--- src/rtl/phys_reg_free_list_pkg.sv ---
// Shared types for the rename-stage physical register free list.
// Default machine sizing lives here so the list and its users agree on tag width.
package qu_common;

    localparam int DEF_LOG_RF_DEPTH = 8;
    localparam int DEF_PHY_RF_DEPTH = 16;
    localparam int DEF_TAG_W        = $clog2(DEF_PHY_RF_DEPTH);

    typedef logic [DEF_TAG_W-1:0] phys_tag_t;

    typedef enum logic {
        FL_INIT,
        FL_READY
    } free_list_state_t;

endpackage

--- src/rtl/phys_reg_free_list_ram.sv ---
// Free-list tag storage: one synchronous write port, one asynchronous read port.
module free_list_ram #(
    parameter int DEPTH  = 8,
    parameter int WIDTH  = 4,
    parameter int ADDR_W = 3
) (
    input  logic              clk,
    input  logic              wr_en,
    input  logic [ADDR_W-1:0] wr_addr,
    input  logic [WIDTH-1:0]  wr_data,
    input  logic [ADDR_W-1:0] rd_addr,
    output logic [WIDTH-1:0]  rd_data
);

    logic [WIDTH-1:0] mem [DEPTH];

    always_ff @(posedge clk) begin
        if (wr_en) begin
            mem[wr_addr] <= wr_data;
        end
    end

    assign rd_data = mem[rd_addr];

endmodule

--- src/rtl/phys_reg_free_list.sv ---
// Physical register free list with a speculative head for rename and a committed
// head for retire, so a squash restores every speculatively allocated tag at once.
module phys_reg_free_list
    import qu_common::*;
#(
    parameter int LOG_RF_DEPTH = DEF_LOG_RF_DEPTH,
    parameter int PHY_RF_DEPTH = DEF_PHY_RF_DEPTH,
    localparam int FREE_DEPTH  = PHY_RF_DEPTH - LOG_RF_DEPTH,
    localparam int TAG_W       = $clog2(PHY_RF_DEPTH),
    localparam int CNT_W       = $clog2(FREE_DEPTH + 1)
) (
    input  logic             clk,
    input  logic             rst,
    input  logic             alloc_req,
    output logic             alloc_gnt,
    output logic [TAG_W-1:0] alloc_tag,
    output logic             empty,
    output logic [CNT_W-1:0] free_count,
    input  logic             release_en,
    input  logic [TAG_W-1:0] release_tag,
    input  logic             commit_en,
    input  logic             rollback,
    output logic             ready,
    output logic             err
);

    localparam int IDX_W = (FREE_DEPTH > 1) ? $clog2(FREE_DEPTH) : 1;

    // Pointers are an index plus a wrap bit, so equal indices distinguish full from empty.
    typedef logic [IDX_W:0] ptr_t;

    function automatic ptr_t ptr_inc(input ptr_t p);
        if (p[IDX_W-1:0] == IDX_W'(FREE_DEPTH - 1)) begin
            return {~p[IDX_W], {IDX_W{1'b0}}};
        end
        return p + ptr_t'(1);
    endfunction

    function automatic logic [CNT_W-1:0] ptr_diff(input ptr_t a, input ptr_t b);
        int d;
        d = int'(a[IDX_W-1:0]) - int'(b[IDX_W-1:0]);
        if (a[IDX_W] != b[IDX_W]) begin
            d = d + FREE_DEPTH;
        end
        return CNT_W'(d);
    endfunction

    free_list_state_t state;
    logic [IDX_W-1:0] init_cnt;
    ptr_t             spec_head;
    ptr_t             commit_head;
    ptr_t             tail;

    logic             overflow;
    logic             release_ok;
    logic             commit_bad;
    logic             commit_ok;
    ptr_t             commit_next;
    logic             wr_en;
    logic [IDX_W-1:0] wr_addr;
    logic [TAG_W-1:0] wr_data;
    logic [TAG_W-1:0] rd_tag;

    assign ready      = (state == FL_READY);
    assign empty      = !ready || (tail == spec_head);
    assign alloc_gnt  = ready && alloc_req && !empty && !rollback;
    assign alloc_tag  = ready ? rd_tag : '0;
    assign free_count = ptr_diff(tail, spec_head);

    assign overflow    = (ptr_diff(tail, commit_head) == CNT_W'(FREE_DEPTH));
    assign release_ok  = ready && release_en && !overflow;
    assign commit_bad  = (commit_head == spec_head);
    assign commit_ok   = ready && commit_en && !commit_bad;
    assign commit_next = commit_ok ? ptr_inc(commit_head) : commit_head;

    // Initialisation and commit releases share the single write port, split by state.
    assign wr_en   = !ready || release_ok;
    assign wr_addr = ready ? tail[IDX_W-1:0] : init_cnt;
    assign wr_data = ready ? release_tag : (TAG_W'(LOG_RF_DEPTH) + TAG_W'(init_cnt));

    free_list_ram #(
        .DEPTH  (FREE_DEPTH),
        .WIDTH  (TAG_W),
        .ADDR_W (IDX_W)
    ) u_ram (
        .clk     (clk),
        .wr_en   (wr_en),
        .wr_addr (wr_addr),
        .wr_data (wr_data),
        .rd_addr (spec_head[IDX_W-1:0]),
        .rd_data (rd_tag)
    );

    always_ff @(posedge clk or posedge rst) begin
        if (rst) begin
            state       <= FL_INIT;
            init_cnt    <= '0;
            spec_head   <= '0;
            commit_head <= '0;
            tail        <= '0;
            err         <= 1'b0;
        end else begin
            case (state)
                FL_INIT: begin
                    if (init_cnt == IDX_W'(FREE_DEPTH - 1)) begin
                        state <= FL_READY;
                        tail  <= {1'b1, {IDX_W{1'b0}}};
                    end else begin
                        init_cnt <= init_cnt + IDX_W'(1);
                    end
                end
                FL_READY: begin
                    if (release_ok) begin
                        tail <= ptr_inc(tail);
                    end
                    commit_head <= commit_next;
                    // A squash wins over a grant; it already blocks alloc_gnt combinationally.
                    if (rollback) begin
                        spec_head <= commit_next;
                    end else if (alloc_gnt) begin
                        spec_head <= ptr_inc(spec_head);
                    end
                    if ((release_en && overflow) || (commit_en && commit_bad)) begin
                        err <= 1'b1;
                    end
                end
                default: state <= FL_INIT;
            endcase
        end
    end

endmodule

--- config.mk ---
export PLATFORM = asap7
export DESIGN_NAME = phys_reg_free_list
export DESIGN_NICKNAME = d
export VERILOG_FILES = /design/src/rtl/phys_reg_free_list_pkg.sv /design/src/rtl/phys_reg_free_list_ram.sv /design/src/rtl/phys_reg_free_list.sv
export SDC_FILE = /design/constraint.sdc
export NUM_CORES = 1
export LEC_CHECK = 0
export BUFFER_PORTS_ARGS = -buffer_cell BUFx2_ASAP7_75t_R
export CORE_MARGIN = 2.5
export CORE_UTILIZATION = 35
export CORNER = BC
export CTS_CLUSTER_SIZE = 16
export DETAILED_ROUTE_END_ITERATION = 16
export HOLD_SLACK_MARGIN = 2.0
export PLACE_DENSITY = 0.53
export SYNTH_ARGS = -nofsm -noshare
export SYNTH_HDL_FRONTEND = slang
export SYNTH_HIERARCHICAL = 1
export SYNTH_MINIMUM_KEEP_SIZE = 0
export SYNTH_SLANG_ARGS = --single-unit
export TNS_END_PERCENT = 30
--- constraint.sdc ---
# times in ps, capacitances in fF
create_clock -name clk -period 220 [get_ports clk]
set_clock_uncertainty 5 [all_clocks]
set_input_delay 44 -clock clk [delete_from_list [all_inputs] [get_ports clk]]
set_output_delay 44 -clock clk [all_outputs]
set_load 5 [all_outputs]
# Word level (Yosys, flattened, before mapping)
# Memories as Yosys holds them, arrays and structs flattened.
# Index checks and enable logic that the tools add are counted.
dict set report totals {
  regBits 17
  ram_bits 32
  in_bits 10
  output_inout_bits 12
  elab_cells 83
  n_memories 1
}
dict set report classes {
  addsub 9
  eq_ne 11
  muxes 29
  bitwise 5
  n_reduce_logical 22
}
# memory words word_bits read_ports rd_ports_with_merged_regs write_ports line_no
set mem_list {}
lappend mem_list {u_ram.mem 8 4 1 0 1 phys_reg_free_list_ram.sv:15} ;# logic [WIDTH-1:0] mem [DEPTH];
# op count
set ops {}
lappend ops {{$mux 4} 15}
lappend ops {{$add 4x1->4 const B} 3}
lappend ops {{$eq 3x3->1 const B} 4}
lappend ops {{$mux 1} 12}
lappend ops {{$logic_and 1x1->1} 9}
lappend ops {{$add 4x4->4 const B} 2}
lappend ops {{$eq 4x4->1} 2}
lappend ops {{$pmux 4 s2} 1}
lappend ops {{$reduce_and 2->1} 4}
lappend ops {{$sub 3x3->4} 2}
lappend ops {{$logic_not 1->1} 5}
lappend ops {{$not 1->1} 5}
lappend ops {{$add 4x3->4 const A} 1}
lappend ops {{$eq 4x4->1 const B} 1}
lappend ops {{$add 3x1->3 const B} 1}
lappend ops {{$logic_or 1x1->1} 3}
lappend ops {{$mux 3} 1}
lappend ops {{$ne 1x1->1} 2}
lappend ops {{$ne 2x1->1 const B} 1}
lappend ops {{$ne 2x2->1 const B} 1}
lappend ops {{$reduce_bool 2->1} 1}

# Depth between registers and ports, before layout
# Gate-level depths: netlist (run 1).
dict set report logic_depth {
  word_depth 11
  ltp_mapped 10
  mapped_depth_nobuf 7
}

# Hierarchy
# The synthesis (run 1) kept the hierarchy.
# mod instances cells_per_inst area_each_um2 seq_area_each_um2
set modules_own_cells {}
lappend modules_own_cells {free_list_ram 1 175 21.870 9.331}
lappend modules_own_cells {phys_reg_free_list 1 135 18.196 6.444}

# Worst setup path after synthesis (run 1)
# No wires, ideal clock.
dict set report synth_timing {
  path_type {reg2out}
  startpoint {register spec_head[0]}
  endpoint {output free_count[2]}
  t_arrival_ps 203.4
  path_slack_ps -32.4
  path_stages_with_launch 6
  cell_sequence {DFFASRHQNx1 -> BUFx6f -> INVx1 -> NAND2x1 -> FAx1 -> FAx1}
}
dict set report synth_via {
  elab_chain_cells 3
}
# element line_no
set synth_rtl {}
lappend synth_rtl {{from (decl)} phys_reg_free_list.sv:50} ;# ptr_t spec_head;
lappend synth_rtl {{from (signal assigned)} phys_reg_free_list.sv:119} ;# spec_head <= commit_next;
lappend synth_rtl {{from (signal assigned)} phys_reg_free_list.sv:121} ;# spec_head <= ptr_inc(spec_head);
lappend synth_rtl {{$sub 3x3->4 *} phys_reg_free_list.sv:41} ;# d = int'(a[IDX_W-1:0]) - int'(b[IDX_W-1:0]);
lappend synth_rtl {{$add 4x4->4} phys_reg_free_list.sv:43} ;# d = d + FREE_DEPTH;
lappend synth_rtl {{$mux 4 *} phys_reg_free_list.sv:42} ;# if (a[IDX_W] != b[IDX_W]) begin
lappend synth_rtl {{to (decl)} phys_reg_free_list.sv:18} ;# output logic [CNT_W-1:0] free_count,
# Mark *: on every way between the ends. The rest lies on a longest branch, timed or not.

# Worst setup path in the final report (run 1)
dict set report layout_timing {
  startpoint {register spec_head[0]}
  endpoint {output alloc_tag[1]}
}
dict set report layout_via {
  elab_chain_cells 2
}
# element line_no
set layout_rtl {}
lappend layout_rtl {{$mem_v2 8x4} --}
lappend layout_rtl {{via rd_tag[1]} phys_reg_free_list.sv:62} ;# logic [TAG_W-1:0] rd_tag;
lappend layout_rtl {{$mux 4} phys_reg_free_list.sv:67} ;# assign alloc_tag = ready ? rd_tag : '0;
lappend layout_rtl {{to (decl)} phys_reg_free_list.sv:16} ;# output logic [TAG_W-1:0] alloc_tag,
# The timed path passes the listed nets, and every way through them passes these cells.

==> reports/qor.csv, run 1 <==
stage,metric,value,unit
run_status,outcome,finished with violations,
run_status,violations,negative setup slack,
route,drc,0,
floorplan,fp.dieArea,246,µm²
power_and_ir_drop,p_sw,0.000968,W
synthesis,netlist_instances,310,
cts,htreeDepth,2,
synthesis,synth_area,40.1,µm²
power_and_ir_drop,combPwrFrac,62.0,%
floorplan,fp.dieH,15.7,µm
timing,final_max_slew_viol_count,0,
route,ant_nets,0,
route,via_per_inst,6.11,
route,vias,2757,
power_and_ir_drop,clkPwrFrac,9.7,%
global_route,grt_util_all_layers,4.07,%
timing,setup_viol,13,
floorplan,coreArea,109,µm²
timing,hold_ws,17.4,ps
power_and_ir_drop,ir_drop,0.0143,V
placed_design,gp_congestion,0.546,
synthesis,yosysWarningCount,33,
power_and_ir_drop,p_int,0.00164,W
placed_design,numPortBuffers,21,
synthesis,yosysTopAreaCell,DFFHQNx1,
power_and_ir_drop,p_seq_share,28.3,%
power_and_ir_drop,p_sw_share,37.1,%
floorplan,ios,22,
cts,clkSinkCount,49,
timing,rsz0062_at_grt,true,
setup_path,worstSetupEndpointType,output pin,
flow_run,maxCapViolCount,0,
layout,fin_nets,386,
layout,utilization,44.9,%
synthesis,ys.flop_type,DFFHQNx1,
cts,insertion_delay,45,ps
floorplan,num_rows,38,
synthesis,synth_cell_types,32,
floorplan,dieWidth,15.7,µm
synthesis,synth-async-reset-ratio,34.7,%
synthesis,synth_top_area_share,23.3,%
cts,cts_tree,built,
timing,fmax,3.61,GHz
synthesis,ys_top_cells_by_count,"42 x NAND2x1, 38 x INVx1, 32 x DFFHQNx1",
synthesis,postSynthAreaPerCell,0.129,µm²
setup_path,timing.rr.end,spec_head[2]$_DFFE_PP0P_,
setup_path,critPathMaxFanout,7,
synthesis,yosysMostFrequentCell,NAND2x1,
layout,syn_to_final_growth,22.2,%
setup_path,reg2reg_from,spec_head[0]$_DFFE_PP0P_,
cts,clock_path_buffers,2,
layout,drive_gt1_share,40.0,%
power_and_ir_drop,power_density,53300,mW/mm²
setup_path,reg2reg_slack,-11,ps
global_route,overflow,0,
timing,worstMarginPinSlew,111,ps
setup_path,rr_worst_depth,7,
synthesis,ys_seq_area_share,39.4,%
cts,cts.root.buffer_cell,BUFx4,
timing,post-route-period-util,126,%
cts,path_clk_slew,23,ps
worst_hold_path,hp-class,input pin to asynchronous set/reset pin,
route,wl_per_cell,1.81,µm
setup_path,path_class,flop to output pin,
route,dr.pass1.iters,2,
setup_path,critPathLaunchType,flop,
floorplan,start_util,36.7,%
timing,fin_ws,-56.7,ps
placed_design,hpwl,618,µm
timing,period_needed,277,ps
setup_path,required,171,ps
cts,cts_buffers,5,
timing,hold_viol,0,
timing,slew_headroom,65.2,%
setup_path,cp.arrival,228,ps
layout,antenna_cells,0,
global_route,grt_start_max_net_pins,18,
synthesis,ys_seq_elements,49,
synthesis,synthTopCellsByArea,"DFFHQNx1 23%, DFFASRHQNx1 16%, NAND2x1 9.2%",
global_route,grt_pass1_vias,2572,
global_route,grt_pass1_wl,1300,µm
route,first_iter_violations,51,
route,drt-total-wl,815,µm
cts,hold_buffers,0,
power_and_ir_drop,power.leakage,31.0,nW
routing by layer:
metal,track usage (%),share of wire (%),up-vias,wire length [µm]
M1,-,-,1134,-
M2,9.45,43,1506,354
M3,7.78,48,91,392
M4,1.34,5.4,26,44
M5,1.18,2.8,0,23
M6,0,0,0,0
M7,0,0,-,0
layout by cell type (no fill, tap or decap), drive strengths merged, types with 10 or more instances in the layout:
cell type	count
BUF	64
NAND2	42
INV	39
DFFHQN	32
AO21	27
OA21	23
NOR2	21
OA211	19
DFFASRHQN	17
TIEHI	17
AND2	13
OR4	13
OR3	10
XOR2	10
critical path, stage by stage (launching register included):
cell	delay, ps
DFFASRHQNx1	58
INVx6	18
BUFx12f	16
NAND2x1	5
OA211x2	27
OR4x1	26
AND2x2	15
BUFx6f	14
sequential cells by signal (all words and copies together) (netlist names):
| name | flops |
|---|---|
| u_ram/mem | 32 |
| tail | 4 |
| commit_head | 4 |
| err | 1 |
| init_cnt | 3 |
| spec_head | 4 |
| ready | 1 |
cell families after synthesis:
family	after synthesis	share of synthesized area, %
buffers and inverters	55	8.08
XOR/XNOR	16	6.44
adder cells (fa/ha/maj)	2	1.02
other	1	0.109
AO/OA/AOI/OAI	77	19.9
AND/OR/NAND/NOR	110	25.1
flip-flops	49	39.4
layout make-up:
type	count	area [µm²]
clock buffer	6	0.948
clock inverter	2	0.423
fill	560	60.2
inverter	38	1.78
multi-input combinational	205	21.1
sequential	49	15.8
tap	76	2.22
tie	17	0.744
timing repair buffer	58	5.95
power groups by stage:
stage / Combinational, W / Clock (W) / Sequential (W)
2_1_floorplan: 0.00115 / 0 / 0.000765
3_3_place_gp: 0.00149 / 0 / 0.000753
3_5_place_dp: 0.00149 / 0 / 0.000751
4_1_cts: 0.00159 / 0.000256 / 0.000741
5_1_grt: 0.00168 / 0.000266 / 0.000750
6_report: 0.00162 / 0.000253 / 0.000740
worst max path at each step:
stage                                  start            end  cells past startpoint
finish              spec_head[0]$_DFFE_PP0P_   alloc_tag[1]                      7
global route        spec_head[0]$_DFFE_PP0P_   alloc_tag[2]                      7
CTS                 spec_head[0]$_DFFE_PP0P_   alloc_tag[2]                      7
detailed placement  spec_head[0]$_DFFE_PP0P_      alloc_gnt                      7
global placement    spec_head[0]$_DFFE_PP0P_      alloc_gnt                      7
floorplan           spec_head[0]$_DFFE_PP0P_  free_count[2]                      5
through the flow:
stage / setup slack [ps] / power, W / setup TNS [ps] / cell area [µm²] / std cells
2_1_floorplan: -15.9 / 0.00192 / -190 / 41.1 / 326
3_3_place_gp: -11.7 / 0.00225 / -44.8 / 46.6 / 440
3_5_place_dp: -13.8 / 0.00224 / -54.4 / 46.6 / 440
4_1_cts: -57.5 / 0.00259 / -498 / 48.8 / 451
5_1_grt: -63.2 / 0.00270 / -534 / 49.0 / 451
6_report: -56.7 / 0.00261 / -466 / 49.0 / 451
what timing repair did:
action                                  4_1_cts  5_1_grt
gates cloned                                  2        0
pin swaps                                     9       12
endpoints found under the setup margin       13       24
setup buffers                                 1        0
resized for setup                            16       10
hold endpoints to repair                      0        0
Power figures use the tool's default switching activity.
==> run 2: changes to the inputs <==
Settings changed: CORE_UTILIZATION 35 to 45, PLACE_DENSITY 0.53 to 0.65.
==> run 2 against run 1 <==
Compared with the run above: the flow still finishes with violations (negative setup slack); final cell count shrank 0.67%; combinational power about the same; worst setup slack gained 4.6 ps; sequential power hardly changed; first-iteration DRC count rose by 9.8%; non-clock buffer count rose by 2; total power about the same; maximum frequency up 1.7%; highest routed layer unchanged.
==> reports/qor.csv, run 2 (synthesized netlist as in run 1, its figures left out) <==
stage,metric,value,unit
placed_design,gp_congestion,0.567,
placed_design,hpwl,589,µm
setup_path,critPathLaunchType,flop,
route,m4_length,56,µm
layout,most-common-layout-cells,"40 x NAND2x1, 34 x BUFx3, 33 x INVx1",
timing,final_max_slew_viol_count,0,
power_and_ir_drop,ir_drop,0.0101,V
route,dr.pass1.iters,2,
placed_design,place_area,45.5,µm²
power_and_ir_drop,clkPwrFrac,9.5,%
timing,period_needed,272,ps
layout,layout_commonest_cell,NAND2x1,
floorplan,fp.dieArea,208,µm²
cts,clock_path_buffers,2,
timing,hold_ws,15.7,ps
floorplan,ios,22,
power_and_ir_drop,p_seq_share,28.4,%
run_status,violations,negative setup slack,
layout,utilization,56.6,%
floorplan,dieWidth,14.4,µm
timing,worstMarginPinSlew,111,ps
cts,cts_tree,built,
power_and_ir_drop,p_sw,0.000977,W
timing,rsz0062_at_grt,true,
timing,fin_ws,-52.0,ps
layout,drive_gt1_share,42.4,%
worst_hold_path,hp-class,input pin to asynchronous set/reset pin,
timing,hold_viol,0,
power_and_ir_drop,power.leakage,31.3,nW
cts,clkSinkCount,49,
floorplan,fp.dieH,14.4,µm
timing,tns,-495,ps
setup_path,required,171,ps
global_route,grt_pass1_wl,1270,µm
cts,path_clk_slew,37,ps
route,via_per_inst,6.40,
layout,finalInstanceArea,48.9,µm²
layout,largest_reg_flops,32,
global_route,grt_pass1_vias,2557,
timing,post-route-period-util,124,%
setup_path,worstSetupEndpointType,output pin,
layout,regMostFlops,u_ram/mem,
timing,fmax,3.68,GHz
global_route,overflow,0,
route,drt-total-wl,806,µm
route,vias,2866,
route,first_iter_violations,56,
route,ant_nets,0,
cts,hold_buffers,0,
route,drc,0,
power_and_ir_drop,power_density,53500,mW/mm²
setup_path,critPathMaxFanout,8,
power_and_ir_drop,combPwrFrac,62.1,%
floorplan,num_rows,34,
global_route,grt_util_all_layers,4.58,%
floorplan,start_util,46.5,%
route,wl_m3,398,µm
cts,cts.root.buffer_cell,BUFx2,
global_route,grt_start_max_net_pins,18,
placed_design,numPortBuffers,21,
layout,fin_nets,391,
timing,setup_viol,27,
placed_design,pre_cts_ws,-13.5,ps
layout,antenna_cells,0,
cts,insertion_delay,44,ps
route,wl_per_cell,1.80,µm
layout,syn_to_final_growth,21.9,%
flow_run,maxCapViolCount,0,
route,wl_m2,330,µm
timing,slew_headroom,65.4,%
cts,cts_buffers,5,
floorplan,coreArea,86.3,µm²
power_and_ir_drop,p_sw_share,37.4,%
setup_path,rr_worst_depth,8,
cts,htreeDepth,2,
setup_path,path_class,flop to output pin,
setup_path,cp.arrival,223,ps
run_status,outcome,finished with violations,
power_and_ir_drop,p_int,0.00164,W
run 2: cell count changes in the layout (fill, tap and decap cells not counted), moves of 2 or more:
cell | previous run | this run
BUFx6f | 11 | 13
BUFx2 | 12 | 17
BUFx3 | 30 | 34
BUFx12f | 2 | 0
BUFx4 | 7 | 0
OR4x1 | 12 | 9
OR4x2 | 1 | 4
INVx6 | 1 | 3
run 2: final timing paths:
| check | slack [ps] | from | end |
|---|---|---|---|
| worst min-delay path | 16 | rst | err$_DFFE_PP0P_ |
| worst max register to register | -9 | tail[1]$_DFFE_PP0P_ | u_ram/mem[6][2]$_DFFE_PP_ |
| worst min register to register | 40 | u_ram/mem[6][2]$_DFFE_PP_ | u_ram/mem[6][2]$_DFFE_PP_ |
| max in group asynchronous | 171 | rst | commit_head[2]$_DFFE_PP0P_ |
| worst max-delay path | -52 | spec_head[0]$_DFFE_PP0P_ | alloc_tag[2] |
| min in group clk | 19 | commit_en | err$_DFFE_PP0P_ |
run 2: critical path, cell delays in order, from the launching register on:
cell	delay [ps]
DFFASRHQNx1	52
BUFx3	23
INVx6	11
NAND2x1	6
OA211x2	25
OR4x1	27
AND2x2	16
BUFx6f	13
run 2: area by class of cell:
type                    count  area (µm²)
repair inverters            3       0.306
inverters                  38        1.79
clock inverters             1       0.117
clock buffers               7        1.04
flip-flops and latches     49        15.8
well taps                  68        1.98
tie cells                  17       0.744
fillers                   498        37.4
multi-input cells         205        21.2
repair buffers             60        5.86
run 2: layer usage:
metal	vias to the layer above	part of all wire [%]	track usage (%)
M7	-	0	0
M6	0	0	0
M5	0	2.6	1.28
M4	24	6.9	1.22
M3	124	49	9.42
M2	1573	41	10.2
M1	1145	-	-
run 2: power by group through the flow:
stage	clock, W	sequential [W]	combinational (W)
finish	0.000249	0.000741	0.00162
global route	0.000260	0.000753	0.00168
CTS	0.000251	0.000743	0.00157
detailed placement	0	0.000757	0.00143
global placement	0	0.000757	0.00143
floorplan	0	0.000765	0.00115
run 2: what timing repair did:
action,in CTS,in global routing
pin swaps,11,13
setup buffers,6,5
setup endpoints to repair,17,44
cloned,2,1
resized for setup,24,15
run 2: metrics by stage:
stage,instances,power (W)
floorplan,326,0.00192
global placement,426,0.00219
detailed placement,426,0.00219
CTS,442,0.00256
global route,448,0.00270
finish,448,0.00261
